This design was run with modified .lib files in place of the original ASAP7 PDK's. Gate delays, capacitances and power were changed (see the excerpt below), so these are not the results of the original ASAP7. The PDK's .lef, .gds and wire RC files are unchanged.

[src/rtl/bin_pkg.sv]
// Shared types and constants for the 2x2 binning datapath.
package bin_pkg;

  localparam int unsigned LANES = 8;
  localparam int unsigned PIX_W = 12;

  typedef logic [PIX_W-1:0] pix_t;
  typedef logic [PIX_W:0]   hsum_t;
  typedef logic [PIX_W+1:0] vsum_t;

  typedef enum logic {ROW_EVEN, ROW_ODD} row_state_t;

  function automatic hsum_t pair_sum(input pix_t a, input pix_t b);
    return hsum_t'(a) + hsum_t'(b);
  endfunction

endpackage

[src/rtl/bin_line_buf.sv]
// One-row store of horizontal pair sums; synchronous write, asynchronous read, no reset.
module bin_line_buf
  import bin_pkg::*;
#(
  parameter int unsigned DEPTH = 60,
  parameter int unsigned AW    = 6,
  parameter int unsigned DW    = 4 * $bits(hsum_t)
) (
  input  logic          clk,
  input  logic          we,
  input  logic [AW-1:0] waddr,
  input  logic [DW-1:0] wdata,
  input  logic [AW-1:0] raddr,
  output logic [DW-1:0] rdata
);

  logic [DW-1:0] mem [DEPTH];

  always_ff @(posedge clk) begin
    if (we) begin
      mem[waddr] <= wdata;
    end
  end

  assign rdata = mem[raddr];

endmodule

[src/rtl/bin2x2_reduce.sv]
// 2x2 binning of an 8-lane pixel stream into 4-lane averaged words.
// Define BIN2X2_ROUND_EN for round-half-up; otherwise the average truncates.
module bin2x2_reduce
  import bin_pkg::*;
#(
  parameter int unsigned LINE_WORDS = 60,
  parameter int unsigned CW         = 6
) (
  input  logic                     clk,
  input  logic                     rst,
  input  logic [LANES*PIX_W-1:0]   in_data,
  input  logic                     in_valid,
  input  logic                     in_sof,
  output logic                     in_ready,
  output logic [LANES/2*PIX_W-1:0] out_data,
  output logic                     out_valid,
  output logic                     out_eol,
  input  logic                     out_ready,
  output logic                     sof_err
);

  localparam int unsigned NOUT = LANES / 2;
  localparam logic [CW-1:0] LAST_COL = CW'(LINE_WORDS - 1);
`ifdef BIN2X2_ROUND_EN
  localparam vsum_t RND = vsum_t'(2);
`else
  localparam vsum_t RND = vsum_t'(0);
`endif

  row_state_t state_q, state_d, eff_state;
  logic [CW-1:0] col_q, col_d, eff_col;
  logic accept, at_frame_start, buf_we;
  hsum_t [NOUT-1:0] h_cur, h_even;
  logic [NOUT*PIX_W-1:0] bin_pix;

  assign in_ready       = (state_q == ROW_EVEN) || !out_valid || out_ready;
  assign accept         = in_valid && in_ready;
  assign at_frame_start = (state_q == ROW_EVEN) && (col_q == '0);
  assign buf_we         = accept && (eff_state == ROW_EVEN);

  // A start-of-frame word is always column 0 of an even row, whatever we thought before.
  always_comb begin
    eff_state = state_q;
    eff_col   = col_q;
    if (in_sof) begin
      eff_state = ROW_EVEN;
      eff_col   = '0;
    end
  end

  always_comb begin
    state_d = state_q;
    col_d   = col_q;
    if (accept) begin
      state_d = eff_state;
      if (eff_col == LAST_COL) begin
        col_d   = '0;
        state_d = (eff_state == ROW_EVEN) ? ROW_ODD : ROW_EVEN;
      end else begin
        col_d = eff_col + CW'(1);
      end
    end
  end

  always_comb begin
    h_cur   = '0;
    bin_pix = '0;
    for (int j = 0; j < NOUT; j++) begin
      h_cur[j] = pair_sum(in_data[2*j*PIX_W +: PIX_W], in_data[(2*j+1)*PIX_W +: PIX_W]);
      bin_pix[j*PIX_W +: PIX_W] =
          PIX_W'((vsum_t'(h_even[j]) + vsum_t'(h_cur[j]) + RND) >> 2);
    end
  end

  bin_line_buf #(
    .DEPTH (LINE_WORDS),
    .AW    (CW),
    .DW    (NOUT * $bits(hsum_t))
  ) u_line_buf (
    .clk   (clk),
    .we    (buf_we),
    .waddr (eff_col),
    .wdata (h_cur),
    .raddr (eff_col),
    .rdata (h_even)
  );

  always_ff @(posedge clk) begin
    if (rst) begin
      state_q   <= ROW_EVEN;
      col_q     <= '0;
      out_valid <= 1'b0;
      out_eol   <= 1'b0;
      out_data  <= '0;
      sof_err   <= 1'b0;
    end else begin
      state_q <= state_d;
      col_q   <= col_d;
      if (accept && in_sof && !at_frame_start) begin
        sof_err <= 1'b1;
      end
      if (accept && (eff_state == ROW_ODD)) begin
        out_valid <= 1'b1;
        out_data  <= bin_pix;
        out_eol   <= (eff_col == LAST_COL);
      end else if (out_ready) begin
        out_valid <= 1'b0;
        out_eol   <= 1'b0;
      end
    end
  end

endmodule

[config.mk]
export PLATFORM = asap7
export DESIGN_NAME = bin2x2_reduce
export DESIGN_NICKNAME = d
export VERILOG_FILES = /design/src/rtl/bin_pkg.sv /design/src/rtl/bin_line_buf.sv /design/src/rtl/bin2x2_reduce.sv
export SDC_FILE = /design/constraint.sdc
export NUM_CORES = 2
export LEC_CHECK = 0
export BUFFER_PORTS_ARGS = -buffer_cell BUFx2_ASAP7_75t_R
export CORE_MARGIN = 1
export CORE_UTILIZATION = 57
export CORNER = TC
export DETAILED_ROUTE_END_ITERATION = 10
export GPL_TIMING_DRIVEN = 0
export HOLD_SLACK_MARGIN = 15.0
export PLACE_DENSITY = 0.87
export RECOVER_POWER = 25
export SKIP_LAST_GASP = 1
export SLEW_MARGIN = 15
export SYNTH_ARGS = -nofsm -noshare
export SYNTH_HDL_FRONTEND = slang
export SYNTH_SLANG_ARGS = --single-unit
export TC_NLDM_LIB_FILES = /design/modified/asap7sc7p5t_AO_RVT_TT_nldm_211120.lib /design/modified/asap7sc7p5t_INVBUF_RVT_TT_nldm_220122.lib /design/modified/asap7sc7p5t_OA_RVT_TT_nldm_211120.lib /design/modified/asap7sc7p5t_SIMPLE_RVT_TT_nldm_211120.lib /design/modified/asap7sc7p5t_SEQ_RVT_TT_nldm_220123.lib
[constraint.sdc]
# times in ps, capacitances in fF
create_clock -name clk -period 620 [get_ports clk]
set_input_delay 62 -clock clk [delete_from_list [all_inputs] [get_ports clk]]
set_output_delay 62 -clock clk [all_outputs]
set_load 0.5 [all_outputs]
[asap7_excerpts/config.mk]
# Excerpt of asap7/config.mk
# A value set with ?= is a default, which the design's own settings replace.
export DONT_USE_CELLS          = *x1p*_ASAP7* *xp*_ASAP7*
export DONT_USE_CELLS          += SDF* ICG*
export IO_PLACER_H             ?= M4
export IO_PLACER_V             ?= M5
export PLACE_DENSITY ?= 0.60
export MIN_ROUTING_LAYER       ?= M2
export MIN_CLK_ROUTING_LAYER   ?= M4
export MAX_ROUTING_LAYER       ?= M7
[asap7_excerpts/tech.lef]
# Excerpt of asap7/lef/asap7_tech_1x_201209.lef
LAYER M1
  TYPE ROUTING ;
  DIRECTION VERTICAL ;
  PITCH 0.036 ;
  WIDTH 0.018 ;
END M1
LAYER M2
  TYPE ROUTING ;
  DIRECTION HORIZONTAL ;
  WIDTH 0.018 ;
  PITCH 0.045 0.036 ;
END M2
LAYER M3
  TYPE ROUTING ;
  DIRECTION VERTICAL ;
  PITCH 0.036 ;
  WIDTH 0.018 ;
END M3
LAYER M4
  TYPE ROUTING ;
  DIRECTION HORIZONTAL ;
  PITCH 0.048 ;
  WIDTH 0.024 ;
END M4
LAYER M5
  TYPE ROUTING ;
  DIRECTION VERTICAL ;
  PITCH 0.048 ;
  WIDTH 0.024 ;
END M5
LAYER M6
  TYPE ROUTING ;
  DIRECTION HORIZONTAL ;
  PITCH 0.064 ;
  WIDTH 0.032 ;
END M6
LAYER M7
  TYPE ROUTING ;
  DIRECTION VERTICAL ;
  PITCH 0.064 ;
  WIDTH 0.032 ;
  TYPE ROUTING ;
  DIRECTION VERTICAL ;
END M7
# Excerpt of asap7/lef/asap7sc7p5t_28_R_1x_220121a.lef
SITE asap7sc7p5t
  CLASS CORE ;
  SIZE 0.054 BY 0.270 ;
END asap7sc7p5t
[asap7_excerpts/setRC.tcl]
# Excerpt of asap7/setRC.tcl
# kohm/um and fF/um, for estimates until the routed wires are extracted.
set_layer_rc -layer M2 -resistance 4.62311E-02 -capacitance 1.84542E-01
set_layer_rc -layer M3 -resistance 3.63251E-02 -capacitance 1.53955E-01
set_layer_rc -layer M4 -resistance 2.03083E-02 -capacitance 1.89434E-01
set_layer_rc -layer M5 -resistance 1.93005E-02 -capacitance 1.71593E-01
set_layer_rc -layer M6 -resistance 1.18619E-02 -capacitance 1.76146E-01
set_layer_rc -layer M7 -resistance 1.25311E-02 -capacitance 1.47030E-01
set_wire_rc -signal -resistance 3.23151E-02 -capacitance 1.73323E-01
set_wire_rc -clock -resistance 5.13971E-02 -capacitance 1.44549E-01
[asap7_excerpts/modified/cells.lib]
/* modified .lib: these are not the original PDK's values */
/* Excerpt of the modified library that the flow read. Cells: for some kinds of gate, the type with
   the most total area after synthesis. It also covers part of the worst setup path after layout.
   Some of that path's arcs have their delay table, with only the index points near the path's slews
   and loads. Of an arc's conditions, only those that set its delay on the path are kept. The other
   tables are samples, cut to their first index points. All files have the units and conditions of
   the first. Everything else is left out. */
/* /design/modified/asap7sc7p5t_AO_RVT_TT_nldm_211120.lib (modified) */
library (asap7sc7p5t_AO_RVT_TT_nldm_211120) {
  delay_model : table_lookup;
  capacitive_load_unit (1,ff);
  leakage_power_unit : "1pW";
  time_unit : "1ps";
  voltage_unit : "1V";
  input_threshold_pct_fall : 50;
  input_threshold_pct_rise : 50;
  nom_voltage : 0.7;
  output_threshold_pct_fall : 50;
  output_threshold_pct_rise : 50;
  slew_lower_threshold_pct_fall : 10;
  slew_lower_threshold_pct_rise : 10;
  slew_upper_threshold_pct_fall : 90;
  slew_upper_threshold_pct_rise : 90;
  lu_table_template (delay_template_7x7_x1) {
    variable_1 : input_net_transition;
    variable_2 : total_output_net_capacitance;
  }
  power_lut_template (power_template_7x7_x1) {
    variable_1 : input_transition_time;
    variable_2 : total_output_net_capacitance;
  }
  cell (AO211x2_ASAP7_75t_R) {
    area : 0.23328;
    pin (Y) {
      direction : output;
      function : "(A1 * A2) + (B) + (C)";
      max_capacitance : 92.16;
      timing () {
        related_pin : "B";
        timing_sense : positive_unate;
        timing_type : combinational;
        when : "(A1 * !A2 * !C)";
        cell_fall (delay_template_7x7_x1) {
          index_1 ("10, 20");
          index_2 ("1.44, 2.88, 5.76");
          values ( \
            "27.6874, 31.5348, 37.9005", \
            "30.4594, 34.2951, 40.668" \
          );
        }
      }
    }
    pin (A1) {
      direction : input;
      capacitance : 0.841326;
    }
    pin (A2) {
      direction : input;
      capacitance : 0.792723;
    }
    pin (B) {
      direction : input;
      capacitance : 0.762725;
    }
    pin (C) {
      direction : input;
      capacitance : 0.799678;
    }
  }
  cell (AO21x1_ASAP7_75t_R) {
    area : 0.08748;
    leakage_power () {
      value : 268.146;
    }
    pin (Y) {
      direction : output;
      function : "(A1 * A2) + (B)";
      max_capacitance : 46.08;
      internal_power () {
        related_pin : "B";
        when : "(!A1 * !A2)";
        rise_power (power_template_7x7_x1) {
          index_1 ("5, 10, 20");
          index_2 ("0.72, 1.44, 2.88");
          values ( \
            "0.0838898, 0.0872546, 0.0900094", \
            "0.080437, 0.0836117, 0.0864677", \
            "0.0770539, 0.0797296, 0.0833337" \
          );
        }
      }
    }
    pin (A1) {
      direction : input;
      capacitance : 0.517103;
    }
    pin (A2) {
      direction : input;
      capacitance : 0.530119;
    }
    pin (B) {
      direction : input;
      capacitance : 0.530785;
    }
  }
}
/* /design/modified/asap7sc7p5t_INVBUF_RVT_TT_nldm_220122.lib (modified) */
library (asap7sc7p5t_INVBUF_RVT_TT_nldm_211120) {
  lu_table_template (delay_template_7x7_x1) {
    variable_1 : input_net_transition;
    variable_2 : total_output_net_capacitance;
  }
  cell (BUFx2_ASAP7_75t_R) {
    area : 0.0729;
    leakage_power () {
      value : 293.316;
    }
    pin (Y) {
      direction : output;
      function : "A";
      max_capacitance : 92.16;
    }
    pin (A) {
      direction : input;
      capacitance : 0.390024;
    }
  }
  cell (BUFx4f_ASAP7_75t_R) {
    area : 0.11664;
    pin (Y) {
      direction : output;
      function : "A";
      max_capacitance : 184.32;
      timing () {
        related_pin : "A";
        timing_sense : positive_unate;
        timing_type : combinational;
        cell_rise (delay_template_7x7_x1) {
          index_1 ("20, 40, 80, 160");
          index_2 ("11.52, 23.04, 46.08, 92.16");
          values ( \
            "27.6704, 38.0713, 58.778, 100.06", \
            "32.429, 42.953, 63.5556, 104.828", \
            "38.8086, 49.3087, 70.0406, 111.164", \
            "47.5052, 57.9189, 78.6254, 120.007" \
          );
        }
      }
    }
    pin (A) {
      direction : input;
      capacitance : 0.733059;
    }
  }
  cell (INVx1_ASAP7_75t_R) {
    area : 0.04374;
    leakage_power () {
      value : 54.2283;
    }
    pin (Y) {
      direction : output;
      function : "!A";
      max_capacitance : 46.08;
    }
    pin (A) {
      direction : input;
      capacitance : 0.526939;
    }
  }
  cell (INVx4_ASAP7_75t_R) {
    area : 0.08748;
    pin (Y) {
      direction : output;
      function : "!A";
      max_capacitance : 184.32;
      timing () {
        related_pin : "A";
        timing_sense : negative_unate;
        timing_type : combinational;
        cell_rise (delay_template_7x7_x1) {
          index_1 ("40, 80");
          index_2 ("11.52, 23.04");
          values ( \
            "25.7863, 36.8809", \
            "35.1768, 49.7335" \
          );
        }
      }
    }
    pin (A) {
      direction : input;
      capacitance : 1.98598;
    }
  }
}
/* /design/modified/asap7sc7p5t_OA_RVT_TT_nldm_211120.lib (modified) */
library (asap7sc7p5t_OA_RVT_TT_nldm_211120) {
  lu_table_template (delay_template_7x7_x1) {
    variable_1 : input_net_transition;
    variable_2 : total_output_net_capacitance;
  }
  power_lut_template (power_template_7x7_x1) {
    variable_1 : input_transition_time;
    variable_2 : total_output_net_capacitance;
  }
  cell (OA211x2_ASAP7_75t_R) {
    area : 0.11664;
    pin (Y) {
      direction : output;
      function : "(A1 * B * C) + (A2 * B * C)";
      max_capacitance : 92.16;
      timing () {
        related_pin : "A2";
        timing_sense : positive_unate;
        timing_type : combinational;
        cell_rise (delay_template_7x7_x1) {
          index_1 ("80, 160");
          index_2 ("1.44, 2.88");
          values ( \
            "39.4698, 43.336", \
            "48.9682, 52.9667" \
          );
        }
      }
    }
    pin (A1) {
      direction : input;
      capacitance : 0.390474;
    }
    pin (A2) {
      direction : input;
      capacitance : 0.413526;
    }
    pin (B) {
      direction : input;
      capacitance : 0.31505;
    }
    pin (C) {
      direction : input;
      capacitance : 0.323563;
    }
  }
  cell (OA21x2_ASAP7_75t_R) {
    area : 0.10206;
    leakage_power () {
      value : 220.499;
    }
    pin (Y) {
      direction : output;
      function : "(A1 * B) + (A2 * B)";
      max_capacitance : 92.16;
      internal_power () {
        related_pin : "B";
        when : "(!A1 * A2)";
        rise_power (power_template_7x7_x1) {
          index_1 ("5, 10, 20");
          index_2 ("1.44, 2.88, 5.76");
          values ( \
            "0.192228, 0.201517, 0.210942", \
            "0.18813, 0.197139, 0.206805", \
            "0.183499, 0.187669, 0.198167" \
          );
        }
      }
    }
    pin (A1) {
      direction : input;
      capacitance : 0.443747;
    }
    pin (A2) {
      direction : input;
      capacitance : 0.467913;
    }
    pin (B) {
      direction : input;
      capacitance : 0.458123;
    }
  }
}
/* /design/modified/asap7sc7p5t_SIMPLE_RVT_TT_nldm_211120.lib (modified) */
library (asap7sc7p5t_SIMPLE_RVT_TT_nldm_211120) {
  lu_table_template (delay_template_7x7_x1) {
    variable_1 : input_net_transition;
    variable_2 : total_output_net_capacitance;
  }
  cell (AND2x2_ASAP7_75t_R) {
    area : 0.08748;
    leakage_power () {
      value : 257.632;
    }
    pin (Y) {
      direction : output;
      function : "(A * B)";
      max_capacitance : 92.16;
    }
    pin (A) {
      direction : input;
      capacitance : 0.43016;
    }
    pin (B) {
      direction : input;
      capacitance : 0.468427;
    }
  }
  cell (AND4x1_ASAP7_75t_R) {
    area : 0.10206;
    pin (Y) {
      direction : output;
      function : "(A * B * C * D)";
      max_capacitance : 46.08;
      timing () {
        related_pin : "A";
        timing_sense : positive_unate;
        timing_type : combinational;
        cell_fall (delay_template_7x7_x1) {
          index_1 ("5, 10, 20");
          index_2 ("0.72, 1.44");
          values ( \
            "12.4821, 14.8459", \
            "14.1357, 16.5179", \
            "17.1293, 19.5127" \
          );
        }
      }
    }
    pin (A) {
      direction : input;
      capacitance : 0.529212;
    }
    pin (B) {
      direction : input;
      capacitance : 0.491744;
    }
    pin (C) {
      direction : input;
      capacitance : 0.488881;
    }
    pin (D) {
      direction : input;
      capacitance : 0.505323;
    }
  }
  cell (MAJx2_ASAP7_75t_R) {
    area : 0.13122;
    leakage_power () {
      value : 420.812;
    }
    pin (Y) {
      direction : output;
      function : "(A * B) + (A * C) + (B * C)";
      max_capacitance : 92.16;
      timing () {
        related_pin : "C";
        timing_sense : positive_unate;
        timing_type : combinational;
        when : "(!A * B)";
        cell_fall (delay_template_7x7_x1) {
          index_1 ("10, 20, 40");
          index_2 ("1.44, 2.88");
          values ( \
            "37.3456, 41.968", \
            "41.0879, 45.7115", \
            "47.8683, 52.4772" \
          );
        }
      }
    }
    pin (A) {
      direction : input;
      capacitance : 0.460166;
    }
    pin (B) {
      direction : input;
      capacitance : 0.868337;
    }
    pin (C) {
      direction : input;
      capacitance : 0.738438;
    }
  }
  cell (NAND2x1_ASAP7_75t_R) {
    area : 0.08748;
    leakage_power () {
      value : 114.957;
    }
    pin (Y) {
      direction : output;
      function : "(!A) + (!B)";
      max_capacitance : 46.08;
      timing () {
        related_pin : "A";
        timing_sense : negative_unate;
        timing_type : combinational;
        cell_rise (delay_template_7x7_x1) {
          index_1 ("5, 10");
          index_2 ("0.72, 1.44");
          values ( \
            "15.6694, 20.1454", \
            "18.2597, 22.8825" \
          );
        }
      }
    }
    pin (A) {
      direction : input;
      capacitance : 0.990183;
    }
    pin (B) {
      direction : input;
      capacitance : 0.990331;
    }
  }
  cell (NOR2x1_ASAP7_75t_R) {
    area : 0.08748;
    leakage_power () {
      value : 173.153;
    }
    pin (Y) {
      direction : output;
      function : "(!A * !B)";
      max_capacitance : 46.08;
      timing () {
        related_pin : "A";
        timing_sense : negative_unate;
        timing_type : combinational;
        cell_rise (delay_template_7x7_x1) {
          index_1 ("5, 10");
          index_2 ("0.72, 1.44");
          values ( \
            "8.35653, 10.8827", \
            "9.71036, 12.2565" \
          );
        }
      }
    }
    pin (A) {
      direction : input;
      capacitance : 0.771047;
    }
    pin (B) {
      direction : input;
      capacitance : 0.783229;
    }
  }
  cell (OR3x1_ASAP7_75t_R) {
    area : 0.08748;
    leakage_power () {
      value : 111.629;
    }
    pin (Y) {
      direction : output;
      function : "(A) + (B) + (C)";
      max_capacitance : 46.08;
      timing () {
        related_pin : "A";
        timing_sense : positive_unate;
        timing_type : combinational;
        cell_rise (delay_template_7x7_x1) {
          index_1 ("5, 10, 20");
          index_2 ("0.72, 1.44");
          values ( \
            "14.3691, 17.6742", \
            "16.1788, 19.4777", \
            "19.2838, 22.5907" \
          );
        }
      }
    }
    pin (A) {
      direction : input;
      capacitance : 0.443632;
    }
    pin (B) {
      direction : input;
      capacitance : 0.414797;
    }
    pin (C) {
      direction : input;
      capacitance : 0.415011;
    }
  }
  cell (XNOR2x1_ASAP7_75t_R) {
    area : 0.17496;
    pin (Y) {
      direction : output;
      function : "(A * B) + (!A * !B)";
      max_capacitance : 46.08;
      timing () {
        related_pin : "B";
        timing_sense : positive_unate;
        timing_type : combinational;
        when : "A";
        cell_fall (delay_template_7x7_x1) {
          index_1 ("10, 20, 40");
          index_2 ("0.72, 1.44");
          values ( \
            "20.3267, 22.8926", \
            "24.0578, 26.6278", \
            "30.2055, 32.823" \
          );
        }
      }
    }
    pin (A) {
      direction : input;
      capacitance : 1.12447;
    }
    pin (B) {
      direction : input;
      capacitance : 1.1221;
    }
  }
  cell (XNOR2x2_ASAP7_75t_R) {
    area : 0.16038;
    leakage_power () {
      value : 307.498;
    }
    pin (Y) {
      direction : output;
      function : "(A * B) + (!A * !B)";
      max_capacitance : 92.16;
    }
    pin (A) {
      direction : input;
      capacitance : 0.719765;
    }
    pin (B) {
      direction : input;
      capacitance : 0.695858;
    }
  }
}
/* /design/modified/asap7sc7p5t_SEQ_RVT_TT_nldm_220123.lib (modified) */
library (asap7sc7p5t_SEQ_RVT_TT_nldm_220123) {
  lu_table_template (delay_template_7x7) {
    variable_1 : input_net_transition;
    variable_2 : total_output_net_capacitance;
  }
  power_lut_template (passive_power_template_7x1) {
    variable_1 : input_transition_time;
  }
  cell (DFFHQNx1_ASAP7_75t_R) {
    area : 0.2916;
    leakage_power () {
      value : 443.392;
    }
    pin (QN) {
      direction : output;
      function : "IQN";
      max_capacitance : 46.08;
      timing () {
        related_pin : "CLK";
        timing_sense : non_unate;
        timing_type : rising_edge;
        cell_rise (delay_template_7x7) {
          index_1 ("5, 10, 20");
          index_2 ("0.72, 1.44");
          values ( \
            "40.3216, 44.5123", \
            "41.8057, 46.0011", \
            "44.6079, 48.8045" \
          );
        }
      }
    }
    pin (CLK) {
      direction : input;
      capacitance : 0.327568;
      internal_power () {
        when : "(!D * !QN)";
        fall_power (passive_power_template_7x1) {
          index_1 ("5, 10, 20");
          values ( \
            "0.447593, 0.444916, 0.440315" \
          );
        }
      }
    }
    pin (D) {
      direction : input;
      capacitance : 0.385587;
    }
    ff (IQN,IQNN) {
      clocked_on : "CLK";
      next_state : "!D";
    }
  }
}
(results with the modified .lib)
# Use of the excerpt's cells after synthesis
[synth_cells_by_type] cell="DFFHQNx1" n=3178 total_area_um2=926.705
[synth_cells_by_type] cell="OA21x2" n=2437 total_area_um2=248.720
[synth_cells_by_type] cell="AO21x1" n=2074 total_area_um2=181.434
[synth_cells_by_type] cell="NAND2x1" n=2023 total_area_um2=176.972
[synth_cells_by_type] cell="BUFx2" n=1605 total_area_um2=117.004
[synth_cells_by_type] cell="NOR2x1" n=1163 total_area_um2=101.739
[synth_cells_by_type] cell="AND2x2" n=799 total_area_um2=69.897
[synth_cells_by_type] cell="OA211x2" n=534 total_area_um2=62.286
[synth_cells_by_type] cell="OR3x1" n=431 total_area_um2=37.704
[synth_cells_by_type] cell="INVx1" n=468 total_area_um2=20.470
[synth_cells_by_type] cell="XNOR2x2" n=118 total_area_um2=18.925
[synth_cells_by_type] cell="AO211x2" n=54 total_area_um2=12.597
[synth_cells_by_type] cell="MAJx2" n=76 total_area_um2=9.973
[synth_cells_by_type] cell="AND4x1" n=37 total_area_um2=3.776
[synth_cells_by_type] cell="BUFx4f" n=13 total_area_um2=1.516
[synth_cells_by_type] cell="XNOR2x1" n=6 total_area_um2=1.050
[synth_cells_by_type] cell="types not in the excerpt (33)" n=1798 total_area_um2=226.690
[synth_cells_by_type] cell="all cells" n=16814 total_area_um2=2217.458

# Slew, load and delay along the final worst setup path
# Loads are pin plus wire capacitance. Wire resistance can move a delay away from a plain table lookup.
[layout_path_start] kind="input -> register" input_arrival_ps=62.0
[layout_path_arcs] cell="BUFx6f" pins="A -> Y" edge_in_out="fall -> fall" input_wire_delay_ps=0.1 input_slew_ps=0.2 load_fF=11.95 cell_delay_ps=14.7
[layout_path_arcs] cell="BUFx4f" pins="A -> Y" edge_in_out="fall -> fall" input_wire_delay_ps=4.7 input_slew_ps=23.7 load_fF=25.22 cell_delay_ps=33.2
[layout_path_arcs] cell="INVx4" pins="A -> Y" edge_in_out="fall -> rise" input_wire_delay_ps=13.5 input_slew_ps=62.5 load_fF=18.48 cell_delay_ps=35.6
[layout_path_arcs] cell="BUFx4f" pins="A -> Y" edge_in_out="rise -> rise" input_wire_delay_ps=3.4 input_slew_ps=57.0 load_fF=25.53 cell_delay_ps=33.2
[layout_path_arcs] cell="BUFx4f" pins="A -> Y" edge_in_out="rise -> rise" input_wire_delay_ps=31.6 input_slew_ps=110.5 load_fF=24.90 cell_delay_ps=51.2
[layout_path_arcs] cell="BUFx4f" pins="A -> Y" edge_in_out="rise -> rise" input_wire_delay_ps=3.4 input_slew_ps=59.5 load_fF=28.77 cell_delay_ps=48.3
[layout_path_arcs] cell="BUFx3" pins="A -> Y" edge_in_out="rise -> rise" input_wire_delay_ps=3.5 input_slew_ps=67.2 load_fF=28.23 cell_delay_ps=56.6
[layout_path_arcs] cell="BUFx3" pins="A -> Y" edge_in_out="rise -> rise" input_wire_delay_ps=1.7 input_slew_ps=85.7 load_fF=33.15 cell_delay_ps=62.6
[layout_path_arcs] cell="OA211x2" pins="A2 -> Y" edge_in_out="rise -> rise" input_wire_delay_ps=19.0 input_slew_ps=114.3 load_fF=0.97 cell_delay_ps=42.3
[layout_path_arcs] cell="OAI22x1" pins="A1 -> Y" edge_in_out="rise -> fall" input_wire_delay_ps=0.1 input_slew_ps=13.5 load_fF=4.29 cell_delay_ps=19.8
[layout_path_arcs] cell="AO221x1" pins="B1 -> Y" edge_in_out="fall -> fall" input_wire_delay_ps=1.5 input_slew_ps=32.1 load_fF=1.13 cell_delay_ps=40.3
[layout_path_arcs] cell="MAJx2" pins="B -> Y" edge_in_out="fall -> fall" input_wire_delay_ps=0.1 input_slew_ps=18.6 load_fF=0.99 cell_delay_ps=40.8
[layout_path_arcs] cell="BUFx6f" pins="A -> Y" edge_in_out="fall -> fall" input_wire_delay_ps=0.1 input_slew_ps=15.9 load_fF=10.94 cell_delay_ps=19.9
[layout_path_arcs] cell="FAx1" pins="CI -> CON" edge_in_out="fall -> rise" input_wire_delay_ps=7.2 input_slew_ps=28.0 load_fF=1.15 cell_delay_ps=37.9
[layout_path_arcs] cell="INVx1" pins="A -> Y" edge_in_out="rise -> fall" input_wire_delay_ps=0.1 input_slew_ps=67.6 load_fF=0.65 cell_delay_ps=14.3
[layout_path_arcs] cell="AND4x1" pins="A -> Y" edge_in_out="fall -> fall" input_wire_delay_ps=0.1 input_slew_ps=16.3 load_fF=1.32 cell_delay_ps=17.9
[layout_path_arcs] cell="OA211x2" pins="A2 -> Y" edge_in_out="fall -> fall" input_wire_delay_ps=0.1 input_slew_ps=11.4 load_fF=1.74 cell_delay_ps=31.0
[layout_path_arcs] cell="AO211x2" pins="B -> Y" edge_in_out="fall -> fall" input_wire_delay_ps=0.2 input_slew_ps=15.1 load_fF=0.54 cell_delay_ps=26.7
[layout_path_arcs] cell="OA211x2" pins="B -> Y" edge_in_out="fall -> fall" input_wire_delay_ps=0.0 input_slew_ps=8.6 load_fF=1.66 cell_delay_ps=33.6
[layout_path_arcs] cell="MAJx2" pins="C -> Y" edge_in_out="fall -> fall" input_wire_delay_ps=0.2 input_slew_ps=14.8 load_fF=0.97 cell_delay_ps=37.6
[layout_path_arcs] cell="MAJx2" pins="B -> Y" edge_in_out="fall -> fall" input_wire_delay_ps=0.1 input_slew_ps=17.9 load_fF=2.09 cell_delay_ps=43.9
[layout_path_arcs] cell="XNOR2x1" pins="B -> Y" edge_in_out="fall -> fall" input_wire_delay_ps=0.3 input_slew_ps=23.5 load_fF=0.47 cell_delay_ps=24.3
[layout_path_arcs] cell="OA211x2" pins="A2 -> Y" edge_in_out="fall -> fall" input_wire_delay_ps=0.0 input_slew_ps=12.2 load_fF=0.47 cell_delay_ps=28.1
[layout_path_end] arrival_ps=946.8 t_required_ps=724.9 setup_slack_ps=-221.9

(results with the modified .lib)
==> flow_metrics.env <==
export IMPL_clock_latency_ps=122
export IMPL_synth_area_um2=2220
export IMPL_grt_pass1_vias=163000
export IMPL_grt_use_total=0.385
export IMPL_grt_overflow_total=0
export IMPL_clock_fmax_mhz=1190
export IMPL_first_iter_violations=11800
export IMPL_synth_xor_area_share=0.0118
export IMPL_async_reset_ff_frac=0
export IMPL_start_util=0.573
export IMPL_syn_num_nets=16900
export IMPL_htreeDepth=4
export IMPL_status="complete, but fails checks"
export IMPL_hpwl_mm=94.4
export IMPL_io_pin_count=153
export IMPL_cts_tree="done"
export IMPL_ys_seq_area_frac=0.418
export IMPL_num_rows=230
export IMPL_worst_slack_ps=-222
export IMPL_path_class="in2reg"
export IMPL_via_per_inst=12.3
export IMPL_skew_ps=16.8
export IMPL_fin_crit_sh=1.36
export IMPL_setup_viol=3176
export IMPL_whs_ps=29.2
export IMPL_grt_max_degree=25
export IMPL_cp_arrival_ps=947
export IMPL_min_delay_start="in_data[76]"
export IMPL_portBuffers=143
export IMPL_dp_cells=17700
export IMPL_synthTopCellsByCount="DFFHQNx1 (3178), OA21x2 (2437), AO21x1 (2074), NAND2x1 (2023), BUFx2 (1605)"
export IMPL_synth_top_cell_area_share=0.418
export IMPL_die_width_um=64.4
export IMPL_synth_avg_cell_area_um2=0.132
export IMPL_clockRootBuffer="BUFx16f"
export IMPL_area_delta_synth_final_pct=11.2
export IMPL_clk_pin_slew_ps=19
export IMPL_antenna_cells=0
export IMPL_synth_area_leaders="DFFHQNx1 (42%), OA21x2 (11%), AO21x1 (8.2%), NAND2x1 (8.0%), BUFx2 (5.3%)"
export IMPL_power_density_nw_per_um2=5340
export IMPL_fin_cells=18400
export IMPL_drive_gt1_frac=0.415
export IMPL_critPathLaunchType="input pin"
export IMPL_core_area_um2=3870
export IMPL_finalPower_uw=13200
export IMPL_ant_nets=0
export IMPL_route_detailed_drc=0
export IMPL_path_max_fanout=10
export IMPL_synth_ff_type="DFFHQNx1"
export IMPL_synth_comb_area_leader="compound AO/OA/AOI/OAI gates"
export IMPL_die_h_um=64.4
export IMPL_synth_top_area_cell="DFFHQNx1"
export IMPL_hold_viol=0
export IMPL_maxCapViolCount=0
export IMPL_cts_max_path_buffers=4
export IMPL_r2r_slack_ps=-218
export IMPL_min_path_cells=4
export IMPL_slew_headroom=0.0672
export IMPL_cts_inserted_buffers=185
export IMPL_yosysMostFrequentCell="DFFHQNx1"
export IMPL_syn_inst=16800
export IMPL_worst_pin_slew_ps=298
export IMPL_avgRoutedWirePerCell_um=7.66
export IMPL_synthSimpleGateAreaFrac=0.198
export IMPL_grt_pass1_wl_mm=167
export IMPL_ir_drop_v=0.00352
export IMPL_die_area_um2=4140
export IMPL_rsz0062_at_grt="yes"
export IMPL_synth_compound_area_share=0.298
export IMPL_synthAdderAreaFrac=0.00523
export IMPL_r2r_start="col_q[2]"
export IMPL_endpoint_kind="flip-flop"
export IMPL_fin_crit_ps=842
export IMPL_yosysUniqueCellTypes=49
export IMPL_yosysWarnings=1
export IMPL_hold_class="in2reg"
export IMPL_r2r_cells=17
export IMPL_slew_violations=0
export IMPL_nFillCells=16800
export IMPL_wl_mm=141
export IMPL_timing_rr_end="out_data[11]"
export IMPL_holdPathEnd="u_line_buf.mem[56][43]"
export IMPL_drt_first_pass_iters=9
export IMPL_fin_nets=17700
export IMPL_cts_sinks=3178
export IMPL_vias=227000
export IMPL_p_leak_uw=4.92
export IMPL_critPathRequiredTime_ps=725
export IMPL_routabilityCongestion=0.987
export IMPL_ys_ff_latch=3178
export IMPL_violations="negative setup slack"
[stage by stage]
stage	utilization	area [um^2]	TNS [ps]	worst slack, ps
floorplan	-	2220	-25.3	-22.8
global placement	0.582	2250	-1236280	-514
detailed placement	0.582	2250	-1236180	-513
CTS	0.626	2420	-115200	-121
global route	0.637	2470	-117689	-143
finish	0.637	2470	-370485	-222
[cells in the final DEF (no fill, tap or decap), types with 134 or more instances in the layout]
cell type  synthesis  layout
AO21x1          2074    2069
DFFHQNx1        3178    3177
AO221x1          154     141
NAND2x1         2023    1948
BUFx4f            13     134
OR2x2            147     144
BUFx2           1605    1155
OA21x2          2437    2437
BUFx24             0     172
BUFx3            101     550
OA211x2          534     534
BUFx6f            17     269
AOI21x1          162     162
AND3x1           260     247
BUFx12f            9     235
OA22x2           238     238
NOR2x1          1163    1158
INVx1            468     465
OR3x1            431     427
AND2x2           799     784
OAI21x1          173     173
[timing repair]
| action | CTS | global route |
|---|---|---|
| hold buffers | 12 | 0 |
| endpoints found under the hold margin | 17 | 0 |
| pin swaps | 70 | 137 |
| setup buffers | 247 | 216 |
| setup endpoints to repair | 3177 | 3123 |
| cloned | 1 | 4 |
| resized for setup | 1484 | 840 |
[worst max-delay path: stages]
cell and delay (ps):
BUFx6f 15, BUFx4f 33, INVx4 36, BUFx4f 33, BUFx4f 51, BUFx4f 48
BUFx3 57, BUFx3 63, OA211x2 42, OAI22x1 20, AO221x1 40, MAJx2 41
BUFx6f 20, FAx1 38, INVx1 14, AND4x1 18, OA211x2 31, AO211x2 27
OA211x2 34, MAJx2 38, MAJx2 44, XNOR2x1 24, OA211x2 28
[registers in the layout, summed over array words and instances, names as in the netlist]
register        count
col_q               6
out_data           48
out_eol             1
out_valid           1
sof_err             1
state_q             1
u_line_buf.mem   3120
[routing by layer]
layer / vias up / track usage / wire (um)
M5: 7263 / 0.362 / 22800
M7: - / 0.113 / 6180
M2: 105000 / 0.516 / 22300
M1: 58900 / - / -
M6: 2194 / 0.201 / 12200
M3: 37200 / 0.517 / 43400
M4: 16600 / 0.397 / 34400
[kinds of logic after synthesis]
logic type / Yosys count
simple gates: 4973
buf+inv: 2216
flops: 3178
compound gates: 6201
xor+xnor: 162
fa+ha+maj: 84
[power by group]
group / switching [uW] / internal, uW / leakage (uW)
Combinational: 1870 / 1150 / 3.29
Sequential: 86.5 / 4920 / 1.31
Clock: 1940 / 3200 / 0.321
[final cells by class]
class	instances	area (um^2)	area share
multi-input cells	11400	1140	0.464
plain buffers	1731	194	0.0788
clock buffers	255	91.1	0.0369
inverters	470	20.7	0.00840
repair buffers	630	61.4	0.0249
well taps	692	20.2	0.00818
clock inverters	68	6.72	0.00273
flip-flops and latches	3178	927	0.376
[worst max-delay path by stage]
stage              from                endpoint  cells past startpoint
4_1_cts        col_q[0]             out_data[9]                     24
3_5_place_dp     in_sof  u_line_buf.mem[11][37]                     18
2_1_floorplan  col_q[0]             out_data[9]                     23
6_report         in_sof             out_data[9]                     23
5_1_grt        col_q[1]             out_data[9]                     24
3_3_place_gp     in_sof  u_line_buf.mem[11][36]                     18
(Power assumes the default switching activity.)
